--- src/rtl/pkg_config.sv ---
// -----------------------------------------------------------------------------
// pkg_config
// Shared configuration for the instruction-memory loader.
//   DATA_WIDTH       : instruction/data word width (fixed at 32)
//   LOADER_LEN_BYTES : number of little-endian bytes in the frame length field
//   loader_state_t   : loader FSM states
//   calc_word_addr() : byte address of a word index relative to a base
// -----------------------------------------------------------------------------
package pkg_config;

    localparam int unsigned DATA_WIDTH       = 32;
    localparam int unsigned LOADER_LEN_BYTES = 4;

    typedef enum logic [2:0] {
        LEN   = 3'd0,
        DATA  = 3'd1,
        WRITE = 3'd2,
        CSUM  = 3'd3,
        DONE  = 3'd4,
        ERR   = 3'd5
    } loader_state_t;

    // Word index to byte address: each word occupies four bytes.
    function automatic logic [DATA_WIDTH-1:0] calc_word_addr(
        input logic [DATA_WIDTH-1:0] base,
        input logic [DATA_WIDTH-1:0] idx
    );
        return base + (idx << 2);
    endfunction

endpackage

--- src/rtl/byte_word_assembler.sv ---
// -----------------------------------------------------------------------------
// byte_word_assembler
// Collects four bytes, least significant first, into one 32-bit word.
// The completed word is presented combinationally together with the fourth
// byte so the owner can register it on the same edge the byte is accepted.
//   i_clk        : clock
//   i_clear      : synchronous clear of the byte index and partial word
//   i_byte_stb   : a byte is accepted this cycle
//   i_byte       : the accepted byte
//   o_word       : assembled word (valid while o_word_valid is high)
//   o_word_valid : high for the cycle in which the fourth byte is accepted
// -----------------------------------------------------------------------------
module byte_word_assembler
    import pkg_config::*;
(
    input  logic                  i_clk,
    input  logic                  i_clear,
    input  logic                  i_byte_stb,
    input  logic [7:0]            i_byte,
    output logic [DATA_WIDTH-1:0] o_word,
    output logic                  o_word_valid
);

    logic [1:0]  r_idx;
    // Only the three lower bytes need storage; the top byte is the live input.
    logic [23:0] r_low;

    assign o_word       = {i_byte, r_low};
    assign o_word_valid = i_byte_stb && (r_idx == 2'd3);

    // Byte index and partial-word shift register.
    always_ff @(posedge i_clk) begin
        if (i_clear) begin
            r_idx <= 2'd0;
            r_low <= 24'd0;
        end else if (i_byte_stb) begin
            r_idx <= r_idx + 2'd1;
            r_low <= {i_byte, r_low[23:8]};
        end
    end

endmodule

--- src/rtl/imem_loader.sv ---
// -----------------------------------------------------------------------------
// imem_loader
// Receives a framed byte stream (4-byte LE word count N, N LE words, one XOR
// checksum byte), writes the words sequentially into instruction memory and
// releases the core from reset once the checksum matches.
//   clk_i        : clock
//   rst_i        : synchronous active-high reset; aborts any load in progress
//   rx_valid_i   : source presents a byte
//   rx_data_i    : stream byte
//   rx_ready_o   : loader accepts a byte (transfer = valid && ready at edge)
//   imem_we_o    : one-cycle instruction memory write strobe
//   imem_addr_o  : word-aligned byte address of the write
//   imem_data_o  : write data
//   core_rst_n_o : active-low core reset, released only after a good load
//   done_o       : load complete and verified (sticky until reset)
//   err_o        : size or checksum failure (sticky until reset)
// -----------------------------------------------------------------------------
module imem_loader
    import pkg_config::*;
#(
    parameter int unsigned           IMEM_DEPTH = 256,
    parameter logic [DATA_WIDTH-1:0] BASE_ADDR  = 32'h0000_0000
) (
    input  logic                  clk_i,
    input  logic                  rst_i,
    input  logic                  rx_valid_i,
    input  logic [7:0]            rx_data_i,
    output logic                  rx_ready_o,
    output logic                  imem_we_o,
    output logic [DATA_WIDTH-1:0] imem_addr_o,
    output logic [DATA_WIDTH-1:0] imem_data_o,
    output logic                  core_rst_n_o,
    output logic                  done_o,
    output logic                  err_o
);

    localparam int unsigned WCNT_W = $clog2(IMEM_DEPTH + 1);

    loader_state_t         r_state;
    loader_state_t         w_state_next;
    logic [23:0]           r_len_low;
    logic [1:0]            r_len_cnt;
    logic [WCNT_W-1:0]     r_n;
    logic [WCNT_W-1:0]     r_widx;
    logic [WCNT_W-1:0]     w_widx_inc;
    logic [7:0]            r_csum;
    logic                  w_xfer;
    logic                  w_len_last;
    logic [31:0]           w_len_full;
    logic                  w_asm_stb;
    logic                  w_asm_clear;
    logic                  w_asm_valid;
    logic [DATA_WIDTH-1:0] w_asm_word;

    // rx_ready_o is a registered decode of the state, so it is safe to reuse.
    assign w_xfer      = rx_valid_i && rx_ready_o;
    assign w_len_full  = {rx_data_i, r_len_low};
    assign w_len_last  = (r_state == LEN) && w_xfer
                         && (r_len_cnt == 2'(LOADER_LEN_BYTES - 1));
    assign w_widx_inc  = r_widx + {{(WCNT_W-1){1'b0}}, 1'b1};
    assign w_asm_stb   = (r_state == DATA) && w_xfer;
    assign w_asm_clear = rst_i || (r_state == ERR);

    byte_word_assembler u_asm (
        .i_clk        (clk_i),
        .i_clear      (w_asm_clear),
        .i_byte_stb   (w_asm_stb),
        .i_byte       (rx_data_i),
        .o_word       (w_asm_word),
        .o_word_valid (w_asm_valid)
    );

    // Next-state decode of the loader FSM.
    always_comb begin
        w_state_next = r_state;
        case (r_state)
            LEN: begin
                if (w_len_last) begin
                    if (w_len_full > 32'(IMEM_DEPTH)) begin
                        w_state_next = ERR;
                    end else if (w_len_full == 32'd0) begin
                        w_state_next = CSUM;
                    end else begin
                        w_state_next = DATA;
                    end
                end else begin
                    w_state_next = LEN;
                end
            end
            DATA: begin
                if (w_asm_valid) begin
                    w_state_next = WRITE;
                end else begin
                    w_state_next = DATA;
                end
            end
            WRITE: begin
                if (w_widx_inc == r_n) begin
                    w_state_next = CSUM;
                end else begin
                    w_state_next = DATA;
                end
            end
            CSUM: begin
                if (w_xfer) begin
                    if (rx_data_i == r_csum) begin
                        w_state_next = DONE;
                    end else begin
                        w_state_next = ERR;
                    end
                end else begin
                    w_state_next = CSUM;
                end
            end
            DONE:    w_state_next = DONE;
            ERR:     w_state_next = ERR;
            default: w_state_next = ERR;
        endcase
    end

    // State register and outputs registered from the next state.
    always_ff @(posedge clk_i) begin
        if (rst_i) begin
            r_state      <= LEN;
            rx_ready_o   <= 1'b0;
            imem_we_o    <= 1'b0;
            core_rst_n_o <= 1'b0;
            done_o       <= 1'b0;
            err_o        <= 1'b0;
        end else begin
            r_state      <= w_state_next;
            rx_ready_o   <= (w_state_next == LEN) || (w_state_next == DATA)
                            || (w_state_next == CSUM);
            imem_we_o    <= (w_state_next == WRITE);
            core_rst_n_o <= (w_state_next == DONE);
            done_o       <= (w_state_next == DONE);
            err_o        <= (w_state_next == ERR);
        end
    end

    // Length field capture (LSB first) and latched word count.
    always_ff @(posedge clk_i) begin
        if (rst_i) begin
            r_len_low <= 24'd0;
            r_len_cnt <= 2'd0;
            r_n       <= '0;
        end else if ((r_state == LEN) && w_xfer) begin
            r_len_low <= w_len_full[31:8];
            r_len_cnt <= r_len_cnt + 2'd1;
            if (w_len_last) begin
                r_n <= w_len_full[WCNT_W-1:0];
            end
        end
    end

    // Running XOR checksum of image bytes.
    always_ff @(posedge clk_i) begin
        if (rst_i) begin
            r_csum <= 8'd0;
        end else if (w_asm_stb) begin
            r_csum <= r_csum ^ rx_data_i;
        end
    end

    // Write address/data capture and word index advance after each WRITE.
    always_ff @(posedge clk_i) begin
        if (rst_i) begin
            imem_addr_o <= BASE_ADDR;
            imem_data_o <= '0;
            r_widx      <= '0;
        end else begin
            if (w_asm_valid) begin
                imem_data_o <= w_asm_word;
                imem_addr_o <= calc_word_addr(BASE_ADDR, DATA_WIDTH'(r_widx));
            end
            if (r_state == WRITE) begin
                r_widx <= w_widx_inc;
            end
        end
    end

endmodule

--- config.mk ---
export PLATFORM = asap7
export DESIGN_NAME = imem_loader
export DESIGN_NICKNAME = d
export VERILOG_FILES = /design/src/rtl/pkg_config.sv /design/src/rtl/byte_word_assembler.sv /design/src/rtl/imem_loader.sv
export SDC_FILE = /design/constraint.sdc
export NUM_CORES = 1
export LEC_CHECK = 0
export BUFFER_PORTS_ARGS = -buffer_cell BUFx2_ASAP7_75t_R
export CORE_ASPECT_RATIO = 0.8
export CORE_UTILIZATION = 53
export CORNER = BC
export DETAILED_ROUTE_END_ITERATION = 10
export PLACE_DENSITY = 0.78
export REMOVE_ABC_BUFFERS = 1
export SYNTH_ARGS = -nofsm -noshare
export SYNTH_HDL_FRONTEND = slang
export SYNTH_SLANG_ARGS = --single-unit
export TNS_END_PERCENT = 5
--- constraint.sdc ---
# times in ps, capacitances in fF
create_clock -name clk_i -period 210 [get_ports clk_i]
set_input_delay 10.5 -clock clk_i [delete_from_list [all_inputs] [get_ports clk_i]]
set_output_delay 10.5 -clock clk_i [all_outputs]
set_load 1 [all_outputs]
==> out/metrics.csv, run 1 <==
stage,metric,value,unit
status,status,finished clean,
sta,period_minus_slack,202,ps
place,pre_cts_slack,7.77,ps
worst_hold_path,holdPathStages,4,
yosys,syn_inst,641,
finish,final_core_util,61.2,%
sta,finalSetupViolCount,0,
finish,layout-drive-gt1-share,42.4,%
cts,cts_setup_buffers,0,
cts,clockBufferDepth,2,
grt,grt_pass1_wl,2380,µm
critical_path,crit_fanout,26,
finish,multiInputGateArea,36.5,µm²
floorplan,fp.dieH,13.2,µm
sta,hold_viol,0,
grt,grt_start_max_net_pins,43,
worst_hold_path,hold_path_end,imem_data_o[26],
critical_path,crit_type,reg2reg,
worst_hold_path,worstHoldStart,rx_data_i[2],
critical_path,rr_worst_depth,6,
yosys,synthTopCellsByArea,"DFFHQNx1, OA211x2, NAND2x1",
power,clkPwrFrac,49.0,%
sta,maxSlewViolCount,0,
yosys,syn-mean-instance-area,0.130,µm²
floorplan,fp.dieW,16.0,µm
critical_path,cp.arrival,257,ps
power,comb_power_share,5.0,%
place,port_buffers,56,
yosys,ys.warnings.count,1,
cts,numCtsBuffers,17,
cts,clock-sinks,126,
yosys,ys_seq_area_share,44.1,%
detailed_routing,ant_nets,0,
cts,hold_buffers,26,
cts,htree_levels,4,
detailed_routing,dr.pass1.iters,4,
critical_path,worstSetupStartpointType,flip-flop,
run,maxCapViolations,0,
power,intPower,0.00161,W
cts,clkLatencyLatePin,61,ps
finish,n_fill_cell,755,
floorplan,initial_utilization,53.8,%
grt,grt_use_total,8.40,%
detailed_routing,wirelength,1460,µm
worst_hold_path,hp-class,in2reg,
floorplan,core_area,155,µm²
grt,grt_pass1_vias,5160,
sta,clock.fmax,4.96,GHz
sta,rsz0062_at_grt,false,
yosys,ys_ff_latch,126,
power,ir_drop,8.17,mV
finish,ff_latch_area,36.7,µm²
cts,cts_root_buf,BUFx4,
detailed_routing,routed_via_density,6.84,
critical_path,r2r_slack,8,ps
finish,antenna_cells,0,
cts,clk_pin_slew,11,ps
floorplan,pin_count,80,
sta,fin_crit_sh,96.0,%
power,pwr_density_cell,21500,nW/µm²
critical_path,critPathRequiredTime,265,ps
detailed_routing,drtIter0Drc,168,
detailed_routing,routedWlPerCell,1.79,µm
yosys,synth_top_cell_by_area,DFFHQNx1,
power,p_leak,66.5,nW
sta,worst_pin_slew,99.4,ps
floorplan,core.rowCount,41,
critical_path,reg2reg_to,imem_data_o[31],
detailed_routing,via_count,5582,
critical_path,r2r-start,r_state[0],
yosys,synth_cell_types,29,
yosys,syn_area,83.3,µm²
power,switching_share,20.8,%
sta,max_slew_margin,68.9,%
place,place.gp.congestion,0.579,
power,p_seq_share,46.0,%
yosys,yosysTopAreaCellShare,44.1,%
cts,cts_resized,0,
floorplan,dieArea,212,µm²
sta,fin_worst_skew,4.39,ps
grt,grt-ovfl-total,0,
critical_path,endpoint_kind,flip-flop,
detailed_routing,drcViolationCount,0,
finish,area_delta_synth_final,13.8,%
power,switchingPower,0.000423,W
finish,nets,732,
sta,worst_slack,8.34,ps
cts,cts_tree,built,
place,dp_hpwl,990,µm
## cell families (layout without fill, tap and decap cells)
| kind of cell | after synthesis | in the layout | synth area share, % |
|---|---|---|---|
| compound gates | 164 | 164 | 21.5 |
| buf+inv | 172 | 243 | 12.0 |
| simple gates | 148 | 148 | 16.5 |
| flops | 126 | 126 | 44.1 |
| other cells | 1 | 23 | 0.0525 |
| xor+xnor | 30 | 30 | 5.80 |
## layout make-up
cell class / count / share of cell area (%)
tap: 82 / 2.52
sequential: 126 / 38.8
clock buffer: 29 / 5.25
timing repair buffer: 109 / 8.91
clock inverter: 3 / 0.231
tie: 23 / 1.06
inverter: 102 / 4.73
multi-input combinational: 342 / 38.5
## per-stage QoR
stage	instances	power, W	hold WS, ps	instance area, µm²	setup TNS, ps
2_1_floorplan	593	0.00103	14.1	78.7	-9398
3_3_place_gp	757	0.00105	32.1	87.6	0
3_5_place_dp	757	0.00105	31.6	87.6	0
4_1_cts	815	0.00204	0.542	94.6	0
5_1_grt	816	0.00208	0.615	94.7	0
6_report	816	0.00204	3.10	94.7	0
## synth_stat cells
cell      number
DFFHQNx1     126
AO22x1         1
AO21x1        45
XNOR2x2       18
NAND2x2        1
OA21x2         9
BUFx6f         3
BUFx12f        1
OR5x1          2
XNOR2x1        1
OA211x2       96
NOR3x1         3
OR3x1         16
NOR2x1         6
BUFx2         64
OR4x1          6
BUFx3          2
AND4x1         7
OA31x2         2
XOR2x2        11
NAND2x1       57
INVx1        102
AND3x1        10
TIELOx1        1
AND5x1         8
OAI21x1       10
AND2x2        28
AOI22x1        1
OR2x2          4
## power by group through the flow
stage                logic, W  registers, W  clock network [W]
CTS                 0.0000999      0.000938            0.00100
global placement    0.0000874      0.000964                  0
floorplan           0.0000707      0.000962                  0
finish               0.000101      0.000937            0.00100
global route         0.000106      0.000937            0.00104
detailed placement  0.0000885      0.000964                  0
## how the worst max path moves through the flow
stage | from | to | slack, ps | cells after the start
2_1_floorplan | r_state[1] | imem_addr_o[10] | -142 | 3
3_3_place_gp | r_state[1] | r_len_cnt[1] | 8 | 6
3_5_place_dp | r_state[1] | r_len_cnt[1] | 8 | 6
4_1_cts | r_state[1] | r_len_cnt[1] | 10 | 6
5_1_grt | r_state[1] | r_len_cnt[1] | 3 | 6
6_report | r_state[0] | imem_data_o[31] | 8 | 6
## sequential cells by signal, summed over array words and instances (netlist names), 3 cells and up
signal,count
r_len_low,24
imem_data_o,32
r_state,3
u_asm.r_low,24
imem_addr_o,9
r_widx,9
r_csum,8
r_n,9
## critical path: stages (launching register included)
cell and delay [ps]:
DFFHQNx1 48, INVx1 13, AND5x1 37, NAND2x1 10
BUFx3 24, OA211x2 35, BUFx2 14
## metal layers
metal | wire length, µm | vias up | global-route usage [%]
M5 | 31 | 0 | 2.06
M3 | 690 | 281 | 16.0
M4 | 142 | 44 | 3.89
M2 | 593 | 3012 | 19.2
M1 | - | 2245 | -
M7 | 0 | - | 0
M6 | 0 | 0 | 0
## placed cells by master (no fill, tap or decap)
cell type,synthesis,layout
BUFx3,2,24
XOR2x2,11,11
OR3x1,16,16
OR4x1,6,6
OAI21x1,10,10
XNOR2x2,18,18
AND3x1,10,10
AND4x1,7,7
INVx3,0,3
OA31x2,2,2
AND2x2,28,28
AND5x1,8,8
OA211x2,96,96
OA21x2,9,9
OR2x2,4,4
OR5x1,2,2
AO21x1,45,45
DFFHQNx1,126,126
AO22x1,1,1
AOI22x1,1,1
INVx1,102,101
XNOR2x1,1,1
BUFx10,0,16
TIELOx1,1,23
NAND2x2,1,1
INVx2,0,1
BUFx6f,3,2
BUFx4,0,1
BUFx12,0,4
NOR3x1,3,3
NAND2x1,57,57
BUFx4f,0,2
BUFx2,64,89
NOR2x1,6,6
Note: power is estimated with default switching activity, not from simulation.
==> run 2: changes to the inputs <==
--- a/config.mk
+++ b/config.mk
@@ -6,7 +6,6 @@
 export NUM_CORES = 1
 export LEC_CHECK = 0
 export BUFFER_PORTS_ARGS = -buffer_cell BUFx2_ASAP7_75t_R
-export CORE_ASPECT_RATIO = 0.8
 export CORE_UTILIZATION = 53
 export CORNER = BC
 export DETAILED_ROUTE_END_ITERATION = 10
==> out/metrics.csv, run 2 (same netlist as run 1, synthesis figures left out) <==
stage,metric,value,unit
status,status,finished clean,
cts,cts_tree,built,
detailed_routing,drtIter0Drc,123,
critical_path,endpoint_kind,flip-flop,
critical_path,cp.arrival,258,ps
cts,clock-sinks,126,
grt,grt-ovfl-total,0,
finish,largest_reg_flops,32,
detailed_routing,drcViolationCount,0,
detailed_routing,routed_via_density,6.75,
place,dp_hpwl,1000,µm
sta,finalSetupViolCount,0,
sta,period_minus_slack,206,ps
place,place_inst,765,
detailed_routing,via_count,5618,
place,port_buffers,56,
cts,clkLatencyLatePin,62,ps
cts,clk_pin_slew,12,ps
power,pwr_density_cell,21300,nW/µm²
critical_path,path_cells,INVx1 -> OR4x1 -> BUFx3 -> NAND2x1 -> OA211x2 -> BUFx2,
grt,grt_use_total,8.73,%
floorplan,fp.dieH,14.5,µm
cts,clockBufferDepth,2,
critical_path,critPathSlowestCell,DFFHQNx1,
cts,cts_root_buf,BUFx4,
finish,design_area,96.1,µm²
detailed_routing,wirelength,1490,µm
sta,worst_pin_slew,109,ps
sta,fin_worst_skew,4.13,ps
finish,layout-drive-gt1-share,43.1,%
place,placed_area,87.8,µm²
power,ir_drop,5.51,mV
sta,max_slew_margin,66.0,%
finish,n_fill_cell,754,
floorplan,dieArea,211,µm²
floorplan,initial_utilization,53.7,%
sta,fin_crit_sh,97.9,%
detailed_routing,dr.pass1.iters,4,
critical_path,crit_type,reg2reg,
grt,grt_pass1_vias,5362,
run,maxCapViolations,0,
power,p_leak,67.9,nW
finish,final_cell_mix,"DFFHQNx1, INVx1, OA211x2",
grt,grt_start_max_net_pins,70,
critical_path,critPathRequiredTime,263,ps
cts,htree_levels,4,
floorplan,pin_count,80,
floorplan,fp.dieW,14.5,µm
critical_path,crit_fanout,34,
place,place.gp.congestion,0.537,
critical_path,worstSetupStartpointType,flip-flop,
power,total_power,0.00204,W
sta,hold_viol,0,
floorplan,core.rowCount,46,
grt,grt_pass1_wl,2420,µm
critical_path,critical_path.max_stage_delay,47,ps
sta,maxSlewViolCount,0,
detailed_routing,routedWlPerCell,1.79,µm
finish,final_common_cell,DFFHQNx1,
finish,antenna_cells,0,
cts,numCtsBuffers,17,
critical_path,crit_family,buffers and inverters,
sta,rsz0062_at_grt,false,
finish,reg_top3,"imem_data_o: 32 flops, r_len_low: 24 flops, u_asm.r_low: 24 flops",
floorplan,core_area,155,µm²
worst_hold_path,hp-class,in2reg,
critical_path,crit_buf_inv,3,
finish,final_core_util,62.0,%
finish,area_delta_synth_final,15.4,%
finish,final_cells,832,
finish,regMostFlops,imem_data_o,
sta,clock.fmax,4.87,GHz
finish,nets,739,
detailed_routing,ant_nets,0,
==> run 2: timing repair <==
action                                 CTS  global route
resized for setup                        0             3
endpoints found under the hold margin   32             3
setup buffers                            0             5
setup endpoints to repair                0             3
hold buffers                            28             3
==> run 2: path summary, 6_finish.rpt <==
path / startpoint / endpoint / slack, ps / depth (start not counted)
worst min register to register: u_asm.r_idx[1] / u_asm.r_idx[1] / 48 / 2
worst max-delay path: r_state[1] / r_len_low[23] / 4 / 6
worst max register to register: r_state[1] / r_len_low[23] / 4 / 6
worst min-delay path: rx_data_i[1] / imem_data_o[25] / 3 / 4
==> run 2: worst register-to-register path, stage delays in order, from the launching register on <==
cell and delay, ps:
DFFHQNx1 47, INVx1 17, OR4x1 36, BUFx3 39, NAND2x1 26, OA211x2 21, BUFx2 13
==> run 2: power breakdown <==
part | switching [W] | internal (W)
registers | 0.0000124 | 0.000925
logic | 0.0000532 | 0.0000487
clock network | 0.000356 | 0.000646
total | 0.000422 | 0.00162
==> run 2: metal layers <==
metal | vias to the layer above | wire length [µm] | GRT usage, %
M5 | 0 | 44 | 2.90
M1 | 2258 | - | -
M2 | 3032 | 571 | 19.4
M6 | 0 | 0 | 0
M7 | - | 0 | 0
M3 | 280 | 733 | 17.1
M4 | 48 | 140 | 3.14
==> run 2: through the flow <==
step	hold slack, ps	TNS, ps	worst slack (ps)
after global placement	31.9	0	9.94
after detailed placement	31.6	0	7.12
final	3.29	0	4.46
after floorplan	14.1	-9398	-142
after global routing	1.03	0	1.25
after CTS	0.394	0	0.993
==> run 2: area by class of cell <==
type                       instances  area [µm²]  share of cell area [%]
clock buffer                      29        5.07                    5.28
clock inverter                     2       0.146                   0.152
inverter                         102        4.48                    4.66
multi-input combinational        342        36.6                    38.1
sequential                       126        36.8                    38.3
tap                               92        2.68                    2.79
tie                               23        1.01                    1.05
timing repair buffer             116        9.29                    9.67
==> run 3: changes to the inputs <==
--- a/config.mk
+++ b/config.mk
@@ -6,11 +6,12 @@
 export NUM_CORES = 1
 export LEC_CHECK = 0
 export BUFFER_PORTS_ARGS = -buffer_cell BUFx2_ASAP7_75t_R
+export CORE_MARGIN = 1
 export CORE_UTILIZATION = 53
 export CORNER = BC
 export DETAILED_ROUTE_END_ITERATION = 10
+export MAX_ROUTING_LAYER = M5
 export PLACE_DENSITY = 0.78
-export REMOVE_ABC_BUFFERS = 1
 export SYNTH_ARGS = -nofsm -noshare
 export SYNTH_HDL_FRONTEND = slang
 export SYNTH_SLANG_ARGS = --single-unit
==> out/metrics.csv, run 3 (same netlist as run 1, synthesis figures left out) <==
stage,metric,value,unit
detailed_routing,drt-m2-wl,592,µm
critical_path,critical_path.max_stage_delay,46,ps
run,maxCapViolations,0,
grt,grt_pass1_wl,2450,µm
cts,numCtsBuffers,17,
sta,hold_viol,0,
power,ir_drop,6.72,mV
sta,finalSetupViolCount,0,
floorplan,core_area,155,µm²
sta,period_minus_slack,203,ps
worst_hold_path,hp-class,in2reg,
sta,fin_crit_sh,96.7,%
floorplan,dieArea,211,µm²
critical_path,critPathRequiredTime,262,ps
place,dp_hpwl,1040,µm
floorplan,fp.dieW,14.5,µm
critical_path,worstSetupStartpointType,flip-flop,
finish,final_common_cell,DFFHQNx1,
cts,clockBufferDepth,2,
critical_path,crit_type,reg2reg,
sta,setup-tns-final,0,ps
finish,reg_top3,"imem_data_o: 32 flops, r_len_low: 24 flops, u_asm.r_low: 24 flops",
finish,layout-drive-gt1-share,42.4,%
detailed_routing,routedWlPerCell,1.82,µm
grt,grt_pass1_vias,5294,
critical_path,reg2reg_to,r_state[1],
power,pwr_density_cell,21700,nW/µm²
detailed_routing,ant_nets,0,
place,place.gp.congestion,0.601,
detailed_routing,wirelength,1500,µm
critical_path,path_cells,OR4x1 -> XNOR2x2 -> AND5x1 -> AND4x1 -> OA31x2,
worst_hold_path,worstHoldStart,rst_i,
finish,area_delta_synth_final,14.9,%
finish,regMostFlops,imem_data_o,
sta,maxSlewViolCount,0,
detailed_routing,routed_via_density,6.77,
status,status,finished clean,
floorplan,pin_count,80,
sta,max_slew_margin,78.6,%
detailed_routing,m3_length,734,µm
finish,antenna_cells,0,
grt,grt-ovfl-total,0,
cts,clkLatencyLatePin,61,ps
critical_path,rr_worst_depth,5,
detailed_routing,wl_m4,105,µm
cts,htree_levels,4,
floorplan,initial_utilization,53.7,%
worst_hold_path,hold_path_end,rx_ready_o,
detailed_routing,via_count,5583,
critical_path,r2r-start,r_widx[2],
floorplan,core.rowCount,46,
finish,final_core_util,61.8,%
critical_path,endpoint_kind,flip-flop,
finish,final_cell_mix,"DFFHQNx1, INVx1, OA211x2",
critical_path,crit_family,simple AND/OR/NAND/NOR gates,
floorplan,fp.dieH,14.5,µm
worst_hold_path,holdPathStages,5,
cts,clock-sinks,126,
finish,design_area,95.7,µm²
critical_path,crit_fanout,7,
critical_path,cp.arrival,255,ps
finish,largest_reg_flops,32,
sta,rsz0062_at_grt,false,
cts,cts_root_buf,BUFx4,
cts,clk_pin_slew,11,ps
detailed_routing,drtIter0Drc,149,
critical_path,critPathSlowestCell,DFFHQNx1,
grt,grt_start_max_net_pins,43,
detailed_routing,dr.pass1.iters,4,
sta,clock.fmax,4.93,GHz
cts,cts_tree,built,
grt,grt_use_total,11.6,%
critical_path,path_depth,5,
sta,worst_pin_slew,68.5,ps
place,port_buffers,56,
place,placed_area,88.0,µm²
detailed_routing,drcViolationCount,0,
critical_path,r2r_slack,7,ps
critical_path,crit_buf_inv,0,
finish,nets,731,
power,p_leak,67.5,nW
sta,fin_worst_skew,3.49,ps
cts,cts_setup_buffers,0,
==> run 3: layer usage <==
layer  global-route usage (%)  vias to the layer above  share of wire [%]
M7                          -                        -                  0
M6                          -                        0                  0
M5                       3.76                        0                4.3
M4                       2.85                       64                7.0
M3                       17.8                      269                 49
M2                       19.3                     3007                 40
M1                          -                     2243                  -
==> run 3: final cells by class <==
cell class              count  area (µm²)
tie cells                  23        1.01
repair buffers            108        8.69
multi-input cells         342        36.6
clock inverters             1      0.0729
well taps                  92        2.68
fillers                   770        59.2
inverters                 102        4.48
clock buffers              31        5.38
flip-flops and latches    126        36.7
==> run 3: timing repair <==
action / in CTS / in global routing
hold buffers: 28 / 0
setup endpoints to repair: 0 / 18
gates resized for setup: 0 / 1
hold endpoints to repair: 37 / 0
==> run 3: worst reg2reg max path, stage by stage (launching register included) <==
cell and delay [ps]:
DFFHQNx1 46, OR4x1 46, XNOR2x2 28, AND5x1 30, AND4x1 25, OA31x2 20
==> run 3: how the worst max path moves through the flow <==
stage,start,end,slack [ps]
detailed placement,r_widx[2],r_state[1],5
CTS,r_widx[2],r_state[1],8
finish,r_widx[2],r_state[1],7
floorplan,r_widx[3],r_state[1],1
global route,r_widx[2],r_state[1],3
global placement,r_state[0],u_asm.r_idx[0],9
==> run 3: where the power goes <==
group          leakage [nW]  switching (W)  internal [W]
combinational          41.8      0.0000529     0.0000493
sequential             20.7      0.0000125      0.000925
clock                  4.95       0.000359      0.000682
==> run 3: per-stage QoR <==
step                      power, W  setup slack [ps]  cells  hold WS [ps]
after detailed placement   0.00105              5.42    765          31.8
after CTS                  0.00208              8.11    825        0.0535
after floorplan            0.00105              1.00    663          14.1
final                      0.00208              7.02    825          1.81
after global placement     0.00105              8.63    765          31.8
after global routing       0.00212              3.14    825        0.0426
